$ cat config.mk
export PLATFORM = ihp-sg13g2
export DESIGN_NAME = hova_sequencer
export DESIGN_NICKNAME = d
export VERILOG_FILES = /design/src/rtl/hova_seq_pkg.sv /design/src/rtl/hova_clk_gen.sv /design/src/rtl/hova_sequencer.sv
export SDC_FILE = /design/constraint.sdc
export NUM_CORES = 1
export LEC_CHECK = 0
export BUFFER_PORTS_ARGS = -buffer_cell sg13g2_buf_4
export CAP_MARGIN = 10
export CORE_ASPECT_RATIO = 0.75
export CORE_UTILIZATION = 55
export DETAILED_ROUTE_END_ITERATION = 8
export PLACE_DENSITY = 0.88
export SYNTH_ARGS = -nofsm -noshare
export SYNTH_HDL_FRONTEND = slang
export SYNTH_SLANG_ARGS = --single-unit
$ cat constraint.sdc
create_clock -name clk12MHz -period 2.54 [get_ports clk12MHz]
set_input_delay 0.635 -clock clk12MHz [delete_from_list [all_inputs] [get_ports clk12MHz]]
set_output_delay 0.635 -clock clk12MHz [all_outputs]
set_load 0.01 [all_outputs]
$ cat src/rtl/hova_seq_pkg.sv
// hova_seq_pkg: shared state encoding and frame geometry for the Hovalaag sequencer
package hova_seq_pkg;
  typedef enum logic [1:0] {RST_HOLD, RUN, FETCH} state_e;
  localparam int NUM_STAGES = 10;
  localparam int NUM_CHUNKS = 6;
  localparam int CHUNK_W = 6;
  localparam int PC_STAGE = 7;
  localparam int OUT_STAGE = 0;
endpackage

$ cat src/rtl/hova_clk_gen.sv
// hova_clk_gen: slow TT clock with rise/fall pulses and low-side parking under gate
module hova_clk_gen #(
  parameter int HALF_PERIOD = 524288
) (
  input  logic clk12MHz,
  input  logic reset_n,
  input  logic gate_i,
  output logic tt_clk_o,
  output logic rise_o,
  output logic fall_o,
  output logic parked_o
);
  localparam int CW = HALF_PERIOD > 1 ? $clog2(HALF_PERIOD) : 1;
  logic [CW-1:0] cnt_q, cnt_d;
  logic clk_q, clk_d, park_q, park_d, tc;
  // toggle at terminal count; a gated rise holds the counter until the gate lifts, then restarts it
  always_comb begin
    tc = cnt_q == CW'(HALF_PERIOD - 1);
    rise_o = tc && !clk_q && !gate_i && !park_q;
    fall_o = tc && clk_q;
    park_d = tc && !clk_q && gate_i;
    cnt_d = park_d ? cnt_q : (tc ? '0 : cnt_q + 1'b1);
    clk_d = clk_q ^ (rise_o || fall_o);
  end
  // counter, clock and park registers
  always_ff @(posedge clk12MHz) begin
    if (!reset_n) begin
      cnt_q <= '0;
      clk_q <= 1'b0;
      park_q <= 1'b0;
    end else begin
      cnt_q <= cnt_d;
      clk_q <= clk_d;
      park_q <= park_d;
    end
  end
  assign tt_clk_o = clk_q;
  assign parked_o = park_q;
endmodule

$ cat src/rtl/hova_sequencer.sv
// hova_sequencer: fetches instructions and frames them onto the TT core in six 6-bit chunks
module hova_sequencer
  import hova_seq_pkg::*;
#(
  parameter int HALF_PERIOD = 524288,
  parameter int RESET_CLKS = 21
) (
  input  logic        clk12MHz,
  input  logic        reset_n,
  input  logic        run,
  input  logic        step,
  output logic [7:0]  instr_addr,
  output logic        instr_req,
  input  logic [31:0] instr_data,
  input  logic        instr_valid,
  output logic [7:0]  tt_in,
  input  logic [7:0]  tt_out,
  output logic [7:0]  pc,
  output logic [7:0]  out_value,
  output logic        out_valid,
  output logic [3:0]  stage,
  output logic        halted,
  output logic        stalled
);
  localparam int RW = $clog2(RESET_CLKS + 1);
  state_e state_q, state_d;
  logic tt_rst_n_q, tt_rst_n_d, out_valid_q, out_valid_d, req_q, req_d;
  logic sp_q, sp_d, first_q, first_d, pre_q, pre_d;
  logic [CHUNK_W-1:0] chunk_q, chunk_d;
  logic [7:0] pc_q, pc_d, out_q, out_d;
  logic [3:0] stage_q, stage_d;
  logic [RW-1:0] rc_q, rc_d;
  logic [31:0] instr_q, instr_d;
  logic tt_clk, rise, fall, parked, gate, start, done, xfer;
  hova_clk_gen #(.HALF_PERIOD(HALF_PERIOD)) u_clk (
    .clk12MHz(clk12MHz),
    .reset_n(reset_n),
    .gate_i(gate),
    .tt_clk_o(tt_clk),
    .rise_o(rise),
    .fall_o(fall),
    .parked_o(parked)
  );
  // next-state: reset hold, fetch handshake, stage sequencing and per-fall captures
  always_comb begin
    xfer = req_q && instr_valid;
    start = state_q != RST_HOLD && (pre_q || stage_q == 4'(NUM_STAGES - 1));
    done = state_q == RUN || xfer;
    gate = start && !(done && (run || sp_q));
    state_d = state_q;
    tt_rst_n_d = tt_rst_n_q;
    out_valid_d = 1'b0;
    req_d = req_q;
    sp_d = sp_q || (step && !run);
    first_d = first_q;
    pre_d = pre_q;
    chunk_d = chunk_q;
    pc_d = pc_q;
    out_d = out_q;
    stage_d = stage_q;
    rc_d = rc_q;
    instr_d = instr_q;
    if (state_q == RST_HOLD) begin
      if (rise) rc_d = rc_q + 1'b1;
      if (fall && rc_q == RW'(RESET_CLKS)) begin
        tt_rst_n_d = 1'b1;
        state_d = FETCH;
        req_d = 1'b1;
        pre_d = 1'b1;
      end
    end
    if (xfer) begin
      instr_d = instr_data;
      req_d = 1'b0;
      state_d = RUN;
    end
    if (rise && tt_rst_n_q) begin
      stage_d = start ? 4'd0 : stage_q + 4'd1;
      pre_d = start ? 1'b0 : pre_q;
      sp_d = start ? 1'b0 : sp_d;
    end
    if (fall && tt_rst_n_q) begin
      chunk_d = stage_q < 4'(NUM_CHUNKS) ? CHUNK_W'(instr_q >> (CHUNK_W * int'(stage_q))) : '0;
      if (stage_q == 4'(PC_STAGE)) begin
        pc_d = tt_out;
        state_d = FETCH;
        req_d = 1'b1;
      end
      if (stage_q == 4'(OUT_STAGE)) begin
        out_valid_d = !first_q;
        out_d = first_q ? out_q : tt_out;
        first_d = 1'b0;
      end
    end
  end
  // state registers
  always_ff @(posedge clk12MHz) begin
    if (!reset_n) begin
      state_q <= RST_HOLD;
      tt_rst_n_q <= 1'b0;
      out_valid_q <= 1'b0;
      req_q <= 1'b0;
      sp_q <= 1'b0;
      first_q <= 1'b1;
      pre_q <= 1'b0;
      chunk_q <= '0;
      pc_q <= '0;
      out_q <= '0;
      stage_q <= '0;
      rc_q <= '0;
      instr_q <= '0;
    end else begin
      state_q <= state_d;
      tt_rst_n_q <= tt_rst_n_d;
      out_valid_q <= out_valid_d;
      req_q <= req_d;
      sp_q <= sp_d;
      first_q <= first_d;
      pre_q <= pre_d;
      chunk_q <= chunk_d;
      pc_q <= pc_d;
      out_q <= out_d;
      stage_q <= stage_d;
      rc_q <= rc_d;
      instr_q <= instr_d;
    end
  end
  assign tt_in = {chunk_q[5:1], tt_rst_n_q ? chunk_q[0] : 1'b1, tt_rst_n_q, tt_clk};
  assign instr_addr = pc_q;
  assign instr_req = req_q;
  assign pc = pc_q;
  assign out_value = out_q;
  assign out_valid = out_valid_q;
  assign stage = stage_q;
  assign halted = parked && gate && done;
  assign stalled = parked && gate && !done;
endmodule

-- Word level (Yosys, flattened, before mapping)
Cells that the tools add are included.
- input bits: 45
- flip-flop bits (word level): 92
- output and inout bits: 40
- word-level logic and storage cells: 90
- add/subtract/negate cells: 3
- multipliers: 1
- bitwise logic cells: 2
- $lt $le $gt $ge: 1
- reduce and logical (&&, ||, !) cells: 40
- shift-type cells: 1
- muxes and demuxes: 20
- equality and inequality tests: 6
- operators with widths (kind ; count):
    $shr 32x7->6 ; 1
    $add 19x1->19 const B ; 1
    $eq 19x19->1 const B ; 1
    $mux 19 ; 1
    $logic_and 1x1->1 ; 16
    $mux 1 ; 12
    $mux 2 ; 5
    $reduce_and 3->1 ; 3
    $reduce_and 2->1 ; 4
    $logic_not 1->1 ; 7
    $mul 2x4->6 const A ; 1
    $mux 6 ; 1
    $reduce_bool 2->1 ; 3
    $add 5x1->5 const B ; 1
    $eq 5x5->1 const B ; 1
    $logic_or 1x1->1 ; 5
    $add 4x1->4 const B ; 1
    $eq 4x3->1 const B ; 1
    $eq 4x4->1 const B ; 1
    $logic_not 4->1 ; 1
    $lt 4x3->1 const B ; 1
    $mux 4 ; 1
    $eq 2x1->1 const B ; 1
    $logic_not 2->1 ; 1
    3 further kinds ; 3

-- Depth between registers and ports, before layout
Gate-level depths: netlist (run 1).
- word-level depth: 11
- mapped depth: 9
- gate-level depth less buffers: 5

-- Cells and area by module
From an unflattened synthesis (run 1), not the netlist that was laid out.
- cell total of the unflattened synthesis: 507
- area, all modules: 8320.6 µm²
- modules (own cells, without submodules) (module ; times used ; area each (µm²) ; sequential area each (µm²) ; cells an instance):
    hova_sequencer ; 1 ; 6368.4 ; 3478.2 ; 392
    hova_clk_gen ; 1 ; 1952.3 ; 1028.8 ; 115

-- Worst setup path after synthesis (run 1)
Ideal clock, no wire load.
- path type: input port to output port
- start point: input port instr_valid
- end point: output port stalled
- required time: 1905 ps
- stages: 4
- path slack: 824 ps
- buffers on the path: 2
- arrival: 1081 ps
- path through: and2_1 buf_2 buf_1 nor3_1
- word-level cells in the longest chain between the ends: 7
- elaborated cells on any way between the ends: 8
- those cells by class: reduce/logical: 8
- RTL lines (item ; RTL line ; text):
    from (decl) ; hova_sequencer.sv:15 ; input logic instr_valid,
    $logic_and 1x1->1 * ; hova_sequencer.sv:46 ; xfer = req_q && instr_valid;
    $logic_or 1x1->1 * ; hova_sequencer.sv:48 ; done = state_q == RUN || xfer;
    $logic_and 1x1->1 ; hova_sequencer.sv:49 ; gate = start && !(done && (run || sp_q));
    $logic_not 1->1 ; hova_sequencer.sv:49 ;
    $logic_and 1x1->1 ; hova_sequencer.sv:49 ;
    $logic_and 1x1->1 ; hova_sequencer.sv:136 ; assign stalled = parked && gate && !done;
    $logic_and 1x1->1 * ; hova_sequencer.sv:136 ;
    to (decl) ; hova_sequencer.sv:23 ; output logic stalled
Every way passes the cells marked *; elsewhere a longest branch is shown, timed or not.

-- Worst setup path after layout (run 1)
- start point: register stage_q[0] (netlist: stage[0])
- end point: output port halted
- word-level cells in the longest chain between the ends: 6
- RTL lines (item ; RTL line ; text):
    from (decl) ; hova_sequencer.sv:31 ; logic [3:0] stage_q, stage_d;
    from (signal assigned) ; hova_sequencer.sv:123 ; stage_q <= stage_d;
    $eq 4x4->1 ; hova_sequencer.sv:47 ; start = state_q != RST_HOLD && (pre_q || stage_q == 4'(NUM_STAGES - 1));
    $logic_or 1x1->1 ; hova_sequencer.sv:47 ;
    $logic_and 1x1->1 ; hova_sequencer.sv:47 ;
    $logic_and 1x1->1 ; hova_sequencer.sv:49 ;
    $logic_and 1x1->1 (2 in series) ; hova_sequencer.sv:135 ; assign halted = parked && gate && done;
    to (decl) ; hova_sequencer.sv:22 ; output logic halted,
No other way between the ends.

==> out/metrics.cfg, run 1 <==
[yosys]
synth_flop_cell=dfrbpq_1
yosysMostFrequentCell=nand2_1
synth_compound_area_share_pct=10.2
yosysTopAreaCellShare_pct=50.8
muxShareOfSynthArea_pct=6.26
synthTopCellsByCount=nand2_1 (109), dfrbpq_1 (92), a21oi_1 (81)
synth.distinct_cells=30
synthTopCellsByArea=dfrbpq_1 (51%), nand2_1 (8.9%), a21oi_1 (8.3%)
avgSynthCellArea_sq_um=16.1
synth_area_sq_mm=0.00888
yosys.area_share.simple_pct=25.2
netlist.top_cell.by_area=dfrbpq_1
ys_ff_latch=92
synth_comb_area_leader=simple AND/OR/NAND/NOR gates
synth_xor_area_share_pct=0
synth_cells=550
synth-warning-count=1
ys_seq_area_share_pct=50.8

[cells_and_area]
diodes=0
nNetsFinal=774
syn2layout_area_growth_pct=26.9
n_fill_cell=665
layout-drive-gt1-share_pct=14.2
seq_area_sq_mm=0.00451
multi_input_area_sq_mm=0.00370
fin_cells=731

[place]
dp.cells=710
dpl.hpwl_microns=13700
port_buffers=84
place_congestion=0.529

[sta]
drv_fanout=1
finalSetupViolCount=0
hold_slack_ns=0.301
period_share_pct=78.0
fmax_ghz=0.505
relSlewSlack_pct=87.8
skew_ns=0.00335
worst_pin_slew_ns=0.307
totalNegativeSetupSlack_ns=0
rsz0062_at_grt=false
report.final.slew_viol_count=0
hold_violations=0
period_needed_ns=1.98

[global_routing]
grt_max_degree=17
antenna_found_initial=0
grt_first_pass_wirelength_microns=28300
grt_pass1_vias=4418
grt_overflow=0
grtUsageTotal_pct=9.16

[drt]
drt_iter0_drc=385
num_vias=4380
viasPerCell=5.99
drt-wirelength-per-cell_microns=24.3
first_pass_iters=5
wirelength_microns=17800
antenna_left=0
drt_drc_violations_left=0

[worst_setup_path]
critical_path_arrival_ns=1.35
worstReg2RegEnd=chunk_q[2]$_SDFFE_PN0P_
cp_max_fo=8
ff2ff_setup_slack_ns=0.84
rr_worst_depth=7
r2r-start=u_clk.cnt_q[1]$_SDFFE_PN0N_
crit_type=flip-flop to output port
cp-start-kind=flip-flop
cp-end-kind=output port
critPathRequiredTime_ns=1.90

[min_path]
min_path_type=flip-flop to flip-flop
worst_hold_path.num_cells=2
min_from=out_value[0]$_SDFFE_PN0P_
worst_hold_path.endpoint=out_value[0]$_SDFFE_PN0P_

[clock_tree]
clk_pin_slew_ns=0.03
cts_sinks=92
cts_tree=done
htreeDepth=4
cts_resized=0
cts_inserted_buffers=17
post-cts-setup-buffers=0
clk_latency_ns=0.29
clockBufferDepth=2
cts_hold_buf=0
clockRootBuffer=buf_8

[die]
die_y_microns=145
fp-row-count=28
initial_core_util_pct=57.3
die_area_sq_mm=0.0263
num_tap_cells=0
pin_count=85
fp.dieW_microns=182
core_area_sq_mm=0.0155

[status]
violations=fanout limit
outcome=complete, but fails checks

[power]
irDropWorstVdd_v=0.00685
p_leak_uw=0.343
power_density_mw_per_mm2=305
total_power_uw=3440

[run]
maxCapViolCount=0

[worst max-delay path: stages (launching register included)]
cell and delay (ns):
dfrbpq_1 0.28, nor2b_1 0.16, a21o_1 0.20, nand2_1 0.14
nor3_1 0.14, buf_4 0.13
[worst max path at each step]
stage | from | endpoint | slack [ns] | depth (start not counted)
6_report | stage[0]$_SDFFE_PN0P_ | halted | 0.56 | 5
5_1_grt | stage[0]$_SDFFE_PN0P_ | stalled | 0.44 | 5
4_1_cts | stage[0]$_SDFFE_PN0P_ | halted | 0.56 | 5
3_5_place_dp | instr_valid | instr_q[11]$_SDFFE_PN0P_ | 0.56 | 9
3_3_place_gp | instr_valid | instr_q[3]$_SDFFE_PN0P_ | 0.63 | 9
2_1_floorplan | instr_valid | stalled | 0.82 | 4
[layer usage]
metal / global-route usage, % / wire length (microns)
Metal3: 14.1 / 7780
Metal5: 0 / 27
Metal4: 0.153 / 917
Metal2: 23.5 / 9030
[sequential cells by signal, summed over array words and instances, names as in the netlist]
signal and flops:
chunk_q 6, first_q 1, instr_addr 8, instr_q 32, instr_req 1, out_valid 1, out_value 8, pre_q 1
rc_q 5, sp_q 1, stage 4, state_q 2, tt_rst_n_q 1, u_clk.cnt_q 19, u_clk.parked_o 1, u_clk.tt_clk_o 1
[layout by cell type (no fill, tap or decap), drive strengths merged]
| cell | count |
|---|---|
| nor4 | 9 |
| a21o | 1 |
| nor3 | 16 |
| and3 | 3 |
| or2 | 4 |
| nand3 | 21 |
| or4 | 3 |
| nand3b | 1 |
| tiehi | 92 |
| inv | 17 |
| nand2b | 14 |
| nor2 | 34 |
| and2 | 23 |
| a22oi | 3 |
| and4 | 7 |
| a21oi | 81 |
| mux4 | 6 |
| mux2 | 18 |
| buf | 146 |
| dfrbpq | 92 |
| nand2 | 109 |
| nor2b | 5 |
| nand4 | 12 |
| o21ai | 14 |
[cells by family (layout without fill, tap and decap cells)]
| logic type | Yosys count | count (layout) |
|---|---|---|
| buf+inv | 73 | 163 |
| mux | 24 | 24 |
| simple gates | 261 | 261 |
| other cells | 1 | 92 |
| compound gates | 99 | 99 |
| flops | 92 | 92 |
[through the flow]
stage	area, sq um	setup slack [ns]	utilization (%)
after detailed placement	10500	0.562	67.7
after CTS	11300	0.555	72.7
after global placement	10500	0.626	67.7
final	11300	0.558	72.7
after global routing	11300	0.438	72.7
after floorplan	9540	0.824	-
[report_power, final]
group / switching (uW) / internal [uW] / total, uW
clock: 436 / 946 / 1380
sequential: 2.69 / 1960 / 1970
combinational: 46.9 / 40.4 / 87.4
total: 485 / 2950 / 3440
[area by class of cell]
type,instances,share of cell area (%)
flip-flops and latches,92,40.0
multi-input cells,384,32.8
repair buffers,129,13.7
clock buffers,17,6.65
tie cells,92,5.93
inverters,13,0.628
clock inverters,4,0.193
Note: power is estimated with default switching activity, not from simulation.
==> run 2, diff against run 1 <==
clock period = 1.95 ns   (was 2.54 ns; I/O delays follow)
==> run 2 against run 1 <==
Design area rose by 0.26%. Clock power rose by 31%. Via count fell by 1.1%. Non-clock buffer count rose by 3. Critical endpoint is now stalled. Largest cell class unchanged. Highest routed layer unchanged. Clock skew rose by 0.0027 ns. Register-to-register slack got worse by 0.48 ns. The flow still finishes with violations (fanout limit). Utilization rose by 0.19 points. Count of clock-buffer cells in the layout did not move. First-iteration DRC count fell by 20%. Die area did not move.
==> out/metrics.cfg, run 2 (synthesis results as in run 1) <==
[worst_setup_path]
crit_slowest_cell=a21o_1
ff2ff_setup_slack_ns=0.36  ; -0.48 ns
path_buf_inv=1  ; unchanged
cp_max_fo=7  ; -1
cp-end-kind=output port
cp-start-kind=flip-flop
critPathRequiredTime_ns=1.46  ; -0.44 ns
worstReg2RegEnd=rc_q[1]$_SDFFE_PN0P_
cp_top_family=simple AND/OR/NAND/NOR gates
path_cells=nor2b_1 > a21o_1 > nand2_1 > nor3_1 > buf_4
critical_path_arrival_ns=1.30  ; -0.05 ns
r2r-start=u_clk.cnt_q[11]$_SDFFE_PN0N_
slowest_delay_ns=0.21  ; -0.07 ns
rr_worst_depth=5  ; -2
crit_type=flip-flop to output port

[sta]
period_share_pct=91.6
report.final.slew_viol_count=0  ; unchanged
drv_fanout=1  ; unchanged
period_needed_ns=1.79
fmax_ghz=0.560
totalNegativeSetupSlack_ns=0  ; unchanged
relSlewSlack_pct=85.8  ; -2.0 points
hold_violations=0  ; unchanged
rsz0062_at_grt=false
worst_pin_slew_ns=0.356  ; +0.0495 ns
skew_ns=0.00602  ; +0.00267 ns
finalSetupViolCount=0  ; unchanged

[drt]
num_vias=4332  ; -1.1%
viasPerCell=5.90  ; -1.5%
first_pass_iters=4  ; -1
drt_drc_violations_left=0  ; unchanged
drt-wirelength-per-cell_microns=24.9  ; +2.3%
wirelength_microns=18200  ; +2.7%
antenna_left=0  ; unchanged
drt_iter0_drc=307  ; -20%

[clock_tree]
cts_hold_buf=0  ; unchanged
clockRootBuffer=buf_8
cts_inserted_buffers=17  ; unchanged
clockBufferDepth=2  ; unchanged
clk_pin_slew_ns=0.03  ; about the same
clk_latency_ns=0.29  ; about the same
cts_sinks=92  ; unchanged
cts_tree=done
htreeDepth=4  ; unchanged

[place]
place_congestion=0.532  ; +0.60%
dpl_cell_area_sq_mm=0.0105  ; +0.21%
port_buffers=84  ; unchanged
dpl.hpwl_microns=13700  ; +0.19%

[min_path]
min_path_type=flip-flop to flip-flop
worst_hold_path.num_cells=2  ; unchanged
worst_hold_path.endpoint=instr_q[29]$_SDFFE_PN0P_
min_from=instr_q[29]$_SDFFE_PN0P_

[cells_and_area]
finalInstanceArea_sq_mm=0.0113  ; +0.26%
syn2layout_area_growth_pct=27.2
nNetsFinal=777  ; +0.39%
reg.largest.list=instr_q x32, u_clk.cnt_q x19
largest_reg_flops=32  ; unchanged
diodes=0  ; unchanged
layout-drive-gt1-share_pct=14.3  ; +0.078 points
final_cell_mix=nand2_1 (109), dfrbpq_1 (92), tiehi (92)
final_common_cell=nand2_1
top_register=instr_q

[die]
initial_core_util_pct=57.3  ; unchanged
core_area_sq_mm=0.0155  ; unchanged
fp.dieW_microns=182  ; unchanged
num_tap_cells=0  ; unchanged
die_area_sq_mm=0.0263  ; unchanged
fp-row-count=28  ; unchanged
pin_count=85  ; unchanged
die_y_microns=145  ; unchanged

[global_routing]
antenna_found_initial=0  ; unchanged
grt_first_pass_wirelength_microns=29400  ; +4.0%
grt_pass1_vias=4436  ; +0.41%
grt_max_degree=17  ; unchanged
grtUsageTotal_pct=9.56  ; +0.41 points
grt_overflow=0  ; unchanged

[power]
swShare_pct=14.2  ; +0.11 points
combPwrFrac_pct=2.6  ; about the same
power_density_mw_per_mm2=397  ; +30%
p_leak_uw=0.335  ; -2.1%
power.internal_uw=3840  ; +30%
clock_power_share_pct=40.3  ; about the same
pwr-share-seq_pct=57.2  ; about the same
irDropWorstVdd_v=0.00769  ; +12%
switchingPower_uw=638  ; +31%

[run]
maxCapViolCount=0  ; unchanged

[status]
outcome=complete, but fails checks
violations=fanout limit

## run 2: cell count changes in the layout (fill, tap and decap cells not counted)
cell	change
nor3_1	-1
buf_1	+3
nor3_2	+1
## run 2: through the flow
stage | std cells | worst slack, ns | hold slack (ns) | util (%) | total power, uW
2_1_floorplan | 641 | 0.502 | 0.262 | - | 2630
3_3_place_gp | 713 | 0.275 | 0.283 | 67.8 | 2690
3_5_place_dp | 713 | 0.228 | 0.289 | 67.8 | 2690
4_1_cts | 734 | 0.0724 | 0.300 | 72.8 | 4500
5_1_grt | 734 | 0.0513 | 0.311 | 72.9 | 4590
6_report | 734 | 0.163 | 0.301 | 72.9 | 4480
## run 2: tightest hold or removal path, delay by kind of cell (launching register included)
family	cells	cell delay, ns
flip-flops	1	0.18
AND/OR/NAND/NOR	1	0.03
AO/OA/AOI/OAI	1	0.05
## run 2: what timing repair did
action                     4_1_cts  5_1_grt
resized for setup                0        1
setup buffers                    0        0
setup endpoints to repair        0        1
## run 2: worst max path at each step
stage / slack [ns] / from / endpoint / cells after the start
final: 0.16 / stage[0]$_SDFFE_PN0P_ / stalled / 5
after floorplan: 0.50 / instr_valid / u_clk.cnt_q[6]$_SDFFE_PN0N_ / 8
after global routing: 0.05 / stage[0]$_SDFFE_PN0P_ / halted / 5
after detailed placement: 0.23 / instr_valid / u_clk.cnt_q[9]$_SDFFE_PN0N_ / 7
after CTS: 0.07 / stage[0]$_SDFFE_PN0P_ / halted / 5
after global placement: 0.27 / instr_valid / u_clk.cnt_q[9]$_SDFFE_PN0N_ / 7
## run 2: final cells by class
type,instances,area [sq um]
Fill cell,685,4200
Tie cell,92,668
Sequential cell,92,4510
Multi-Input combinational cell,384,3710
Inverter,13,70.8
Clock inverter,4,21.8
Timing Repair Buffer,132,1570
Clock buffer,17,749
## run 2: layer usage
metal	global-route usage, %	up-vias	share of wire, %	routed length, microns
Metal5	0	-	0.25	46
Metal4	0.238	6	4.5	812
Metal3	15.1	150	45	8160
Metal2	23.9	1968	51	9220
Metal1	-	2208	-	-
## run 2: power groups by stage
stage	clock [uW]	sequential (uW)	combinational (uW)
floorplan	0	2580	45.0
global placement	0	2580	106
detailed placement	0	2580	108
CTS	1830	2560	110
global route	1910	2560	127
finish	1810	2560	114
==> run 3, diff against run 2 <==
clock period = 2.1 ns   (was 1.95 ns; I/O delays follow)
==> run 3 against run 2 <==
The run still ends with fanout limit unresolved. Combinational power is 7% lower. Clock skew hardly changed. Wire length is 0.33% higher. Non-clock buffer count is 1 lower. Worst setup slack better by 0.13 ns. Utilization is 0.094 points lower. Clock power is 7% lower. Design area is 0.13% lower. Register-to-register slack better by 0.10 ns. Count of clock-buffer cells in the layout stayed put. Highest routed layer unchanged.
==> out/metrics.cfg, run 3 (synthesis results as in run 1) <==
[status]
outcome=complete, but fails checks
violations=fanout limit

[drt]
viasPerCell=5.91  ; +0.14%
antenna_left=0  ; unchanged
num_vias=4332  ; unchanged
drt-wirelength-per-cell_microns=25.0  ; +0.47%
drt_drc_violations_left=0  ; unchanged
wirelength_microns=18300  ; +0.33%
drt_iter0_drc=386  ; +26%
first_pass_iters=5  ; +1

[worst_setup_path]
cp-end-kind=output port
r2r-start=u_clk.cnt_q[1]$_SDFFE_PN0N_
crit_type=flip-flop to output port
rr_worst_depth=7  ; +2
slowest_delay_ns=0.22  ; about the same
cp-start-kind=flip-flop
crit_slowest_cell=dfrbpq_1
ff2ff_setup_slack_ns=0.46  ; +0.10 ns
critPathRequiredTime_ns=1.57  ; +0.11 ns
worstReg2RegEnd=chunk_q[5]$_SDFFE_PN0P_
cp_max_fo=7  ; unchanged
critical_path_arrival_ns=1.29  ; about the same
path_cells=nor2b_1 > a21o_1 > nand2_1 > nor3_1 > buf_4

[sta]
report.final.slew_viol_count=0  ; unchanged
hold_violations=0  ; unchanged
period_needed_ns=1.81
skew_ns=0.00605  ; +0.0000319 ns
drv_fanout=1  ; unchanged
rsz0062_at_grt=false
finalSetupViolCount=0  ; unchanged
period_share_pct=86.2
worst_pin_slew_ns=0.320  ; -0.0362 ns
fmax_ghz=0.552
relSlewSlack_pct=87.2  ; +1.4 points
totalNegativeSetupSlack_ns=0  ; unchanged

[cells_and_area]
largest_reg_flops=32  ; unchanged
n_fill_cell=659  ; -3.8%
final_common_cell=nand2_1
syn2layout_area_growth_pct=27.0
fin_cells=733  ; -0.14%
top_register=instr_q
layout-drive-gt1-share_pct=14.2  ; -0.12 points
nNetsFinal=776  ; -0.13%
reg.largest.list=instr_q x32, u_clk.cnt_q x19
diodes=0  ; unchanged
final_cell_mix=nand2_1 (109), dfrbpq_1 (92), tiehi (92)
finalInstanceArea_sq_mm=0.0113  ; -0.13%

[global_routing]
antenna_found_initial=0  ; unchanged
grt_overflow=0  ; unchanged
grt_first_pass_wirelength_microns=29200  ; -0.69%
grt_pass1_vias=4386  ; -1.1%
grtUsageTotal_pct=9.50  ; -0.067 points
grt_max_degree=17  ; unchanged

[min_path]
min_path_type=flip-flop to flip-flop
min_from=sp_q$_SDFF_PN0_
worst_hold_path.endpoint=sp_q$_SDFF_PN0_
worst_hold_path.num_cells=2  ; unchanged

[clock_tree]
cts_sinks=92  ; unchanged
clk_pin_slew_ns=0.03  ; about the same
cts_hold_buf=0  ; unchanged
clockBufferDepth=2  ; unchanged
post-cts-setup-buffers=0  ; unchanged
cts_tree=done
cts_inserted_buffers=17  ; unchanged
cts_resized=0  ; unchanged
clk_latency_ns=0.29  ; about the same
htreeDepth=4  ; unchanged
clockRootBuffer=buf_8

[die]
die_y_microns=145  ; unchanged
pin_count=85  ; unchanged
die_area_sq_mm=0.0263  ; unchanged
fp.dieW_microns=182  ; unchanged
num_tap_cells=0  ; unchanged
core_area_sq_mm=0.0155  ; unchanged
initial_core_util_pct=57.3  ; unchanged
fp-row-count=28  ; unchanged

[place]
dpl_cell_area_sq_mm=0.0105  ; about the same
port_buffers=84  ; unchanged
dpl.hpwl_microns=13700  ; +0.50%
dp.cells=712  ; -0.14%
place_congestion=0.536  ; +0.68%

[power]
p_leak_uw=0.342  ; +1.8%
irDropWorstVdd_v=0.00719  ; -6.5%
power_density_mw_per_mm2=369  ; -6.9%
total_power_uw=4170  ; -7.1%

[run]
maxCapViolCount=0  ; unchanged

==> run 3: changes by cell type in the layout (fill, tap and decap cells not counted), sizes merged <==
cell,previous run,this run
buf,149,148
==> run 3: worst max-delay path: cells and delay by family, from the launching register on <==
kind	cells	cell delay, ns
DFF	1	0.22
AOI/OAI and AO/OA	1	0.20
and+or+nand+nor	3	0.42
buffers and inverters	1	0.14
==> run 3: power by group <==
| group | internal [uW] | switching [uW] |
|---|---|---|
| Clock | 1140 | 536 |
| Combinational | 48.9 | 57.4 |
| Sequential | 2380 | 3.11 |
==> run 3: area by class of cell <==
class	instances	area (sq um)	area share, %
tie cells	92	668	5.92
repair buffers	131	1560	13.8
multi-input cells	384	3700	32.8
clock inverters	4	21.8	0.193
clock buffers	17	749	6.65
flip-flops and latches	92	4510	40.0
inverters	13	70.8	0.628
==> run 3: per-stage QoR <==
stage	utilization (%)	setup slack (ns)	hold WS, ns
global route	72.8	0.194	0.310
finish	72.8	0.290	0.295
detailed placement	67.8	0.369	0.291
global placement	67.8	0.447	0.283
CTS	72.8	0.285	0.300
floorplan	-	0.604	0.262
==> run 3: worst max-delay path by stage <==
stage                               start                           to  slack, ns
detailed placement            instr_valid     instr_q[27]$_SDFFE_PN0P_       0.37
floorplan                     instr_valid                      stalled       0.60
global route        stage[0]$_SDFFE_PN0P_                      stalled       0.19
global placement              instr_valid  u_clk.cnt_q[1]$_SDFFE_PN0N_       0.45
finish              stage[0]$_SDFFE_PN0P_                      stalled       0.29
CTS                 stage[3]$_SDFFE_PN0P_                      stalled       0.29
==> run 3: layer usage <==
layer | vias to the layer above | routed length (microns) | global-route usage (%)
Metal1 | 2203 | - | -
Metal2 | 1959 | 9380 | 24.6
Metal3 | 164 | 7990 | 14.3
Metal4 | 6 | 861 | 0.221
Metal5 | - | 73 | 0.0925
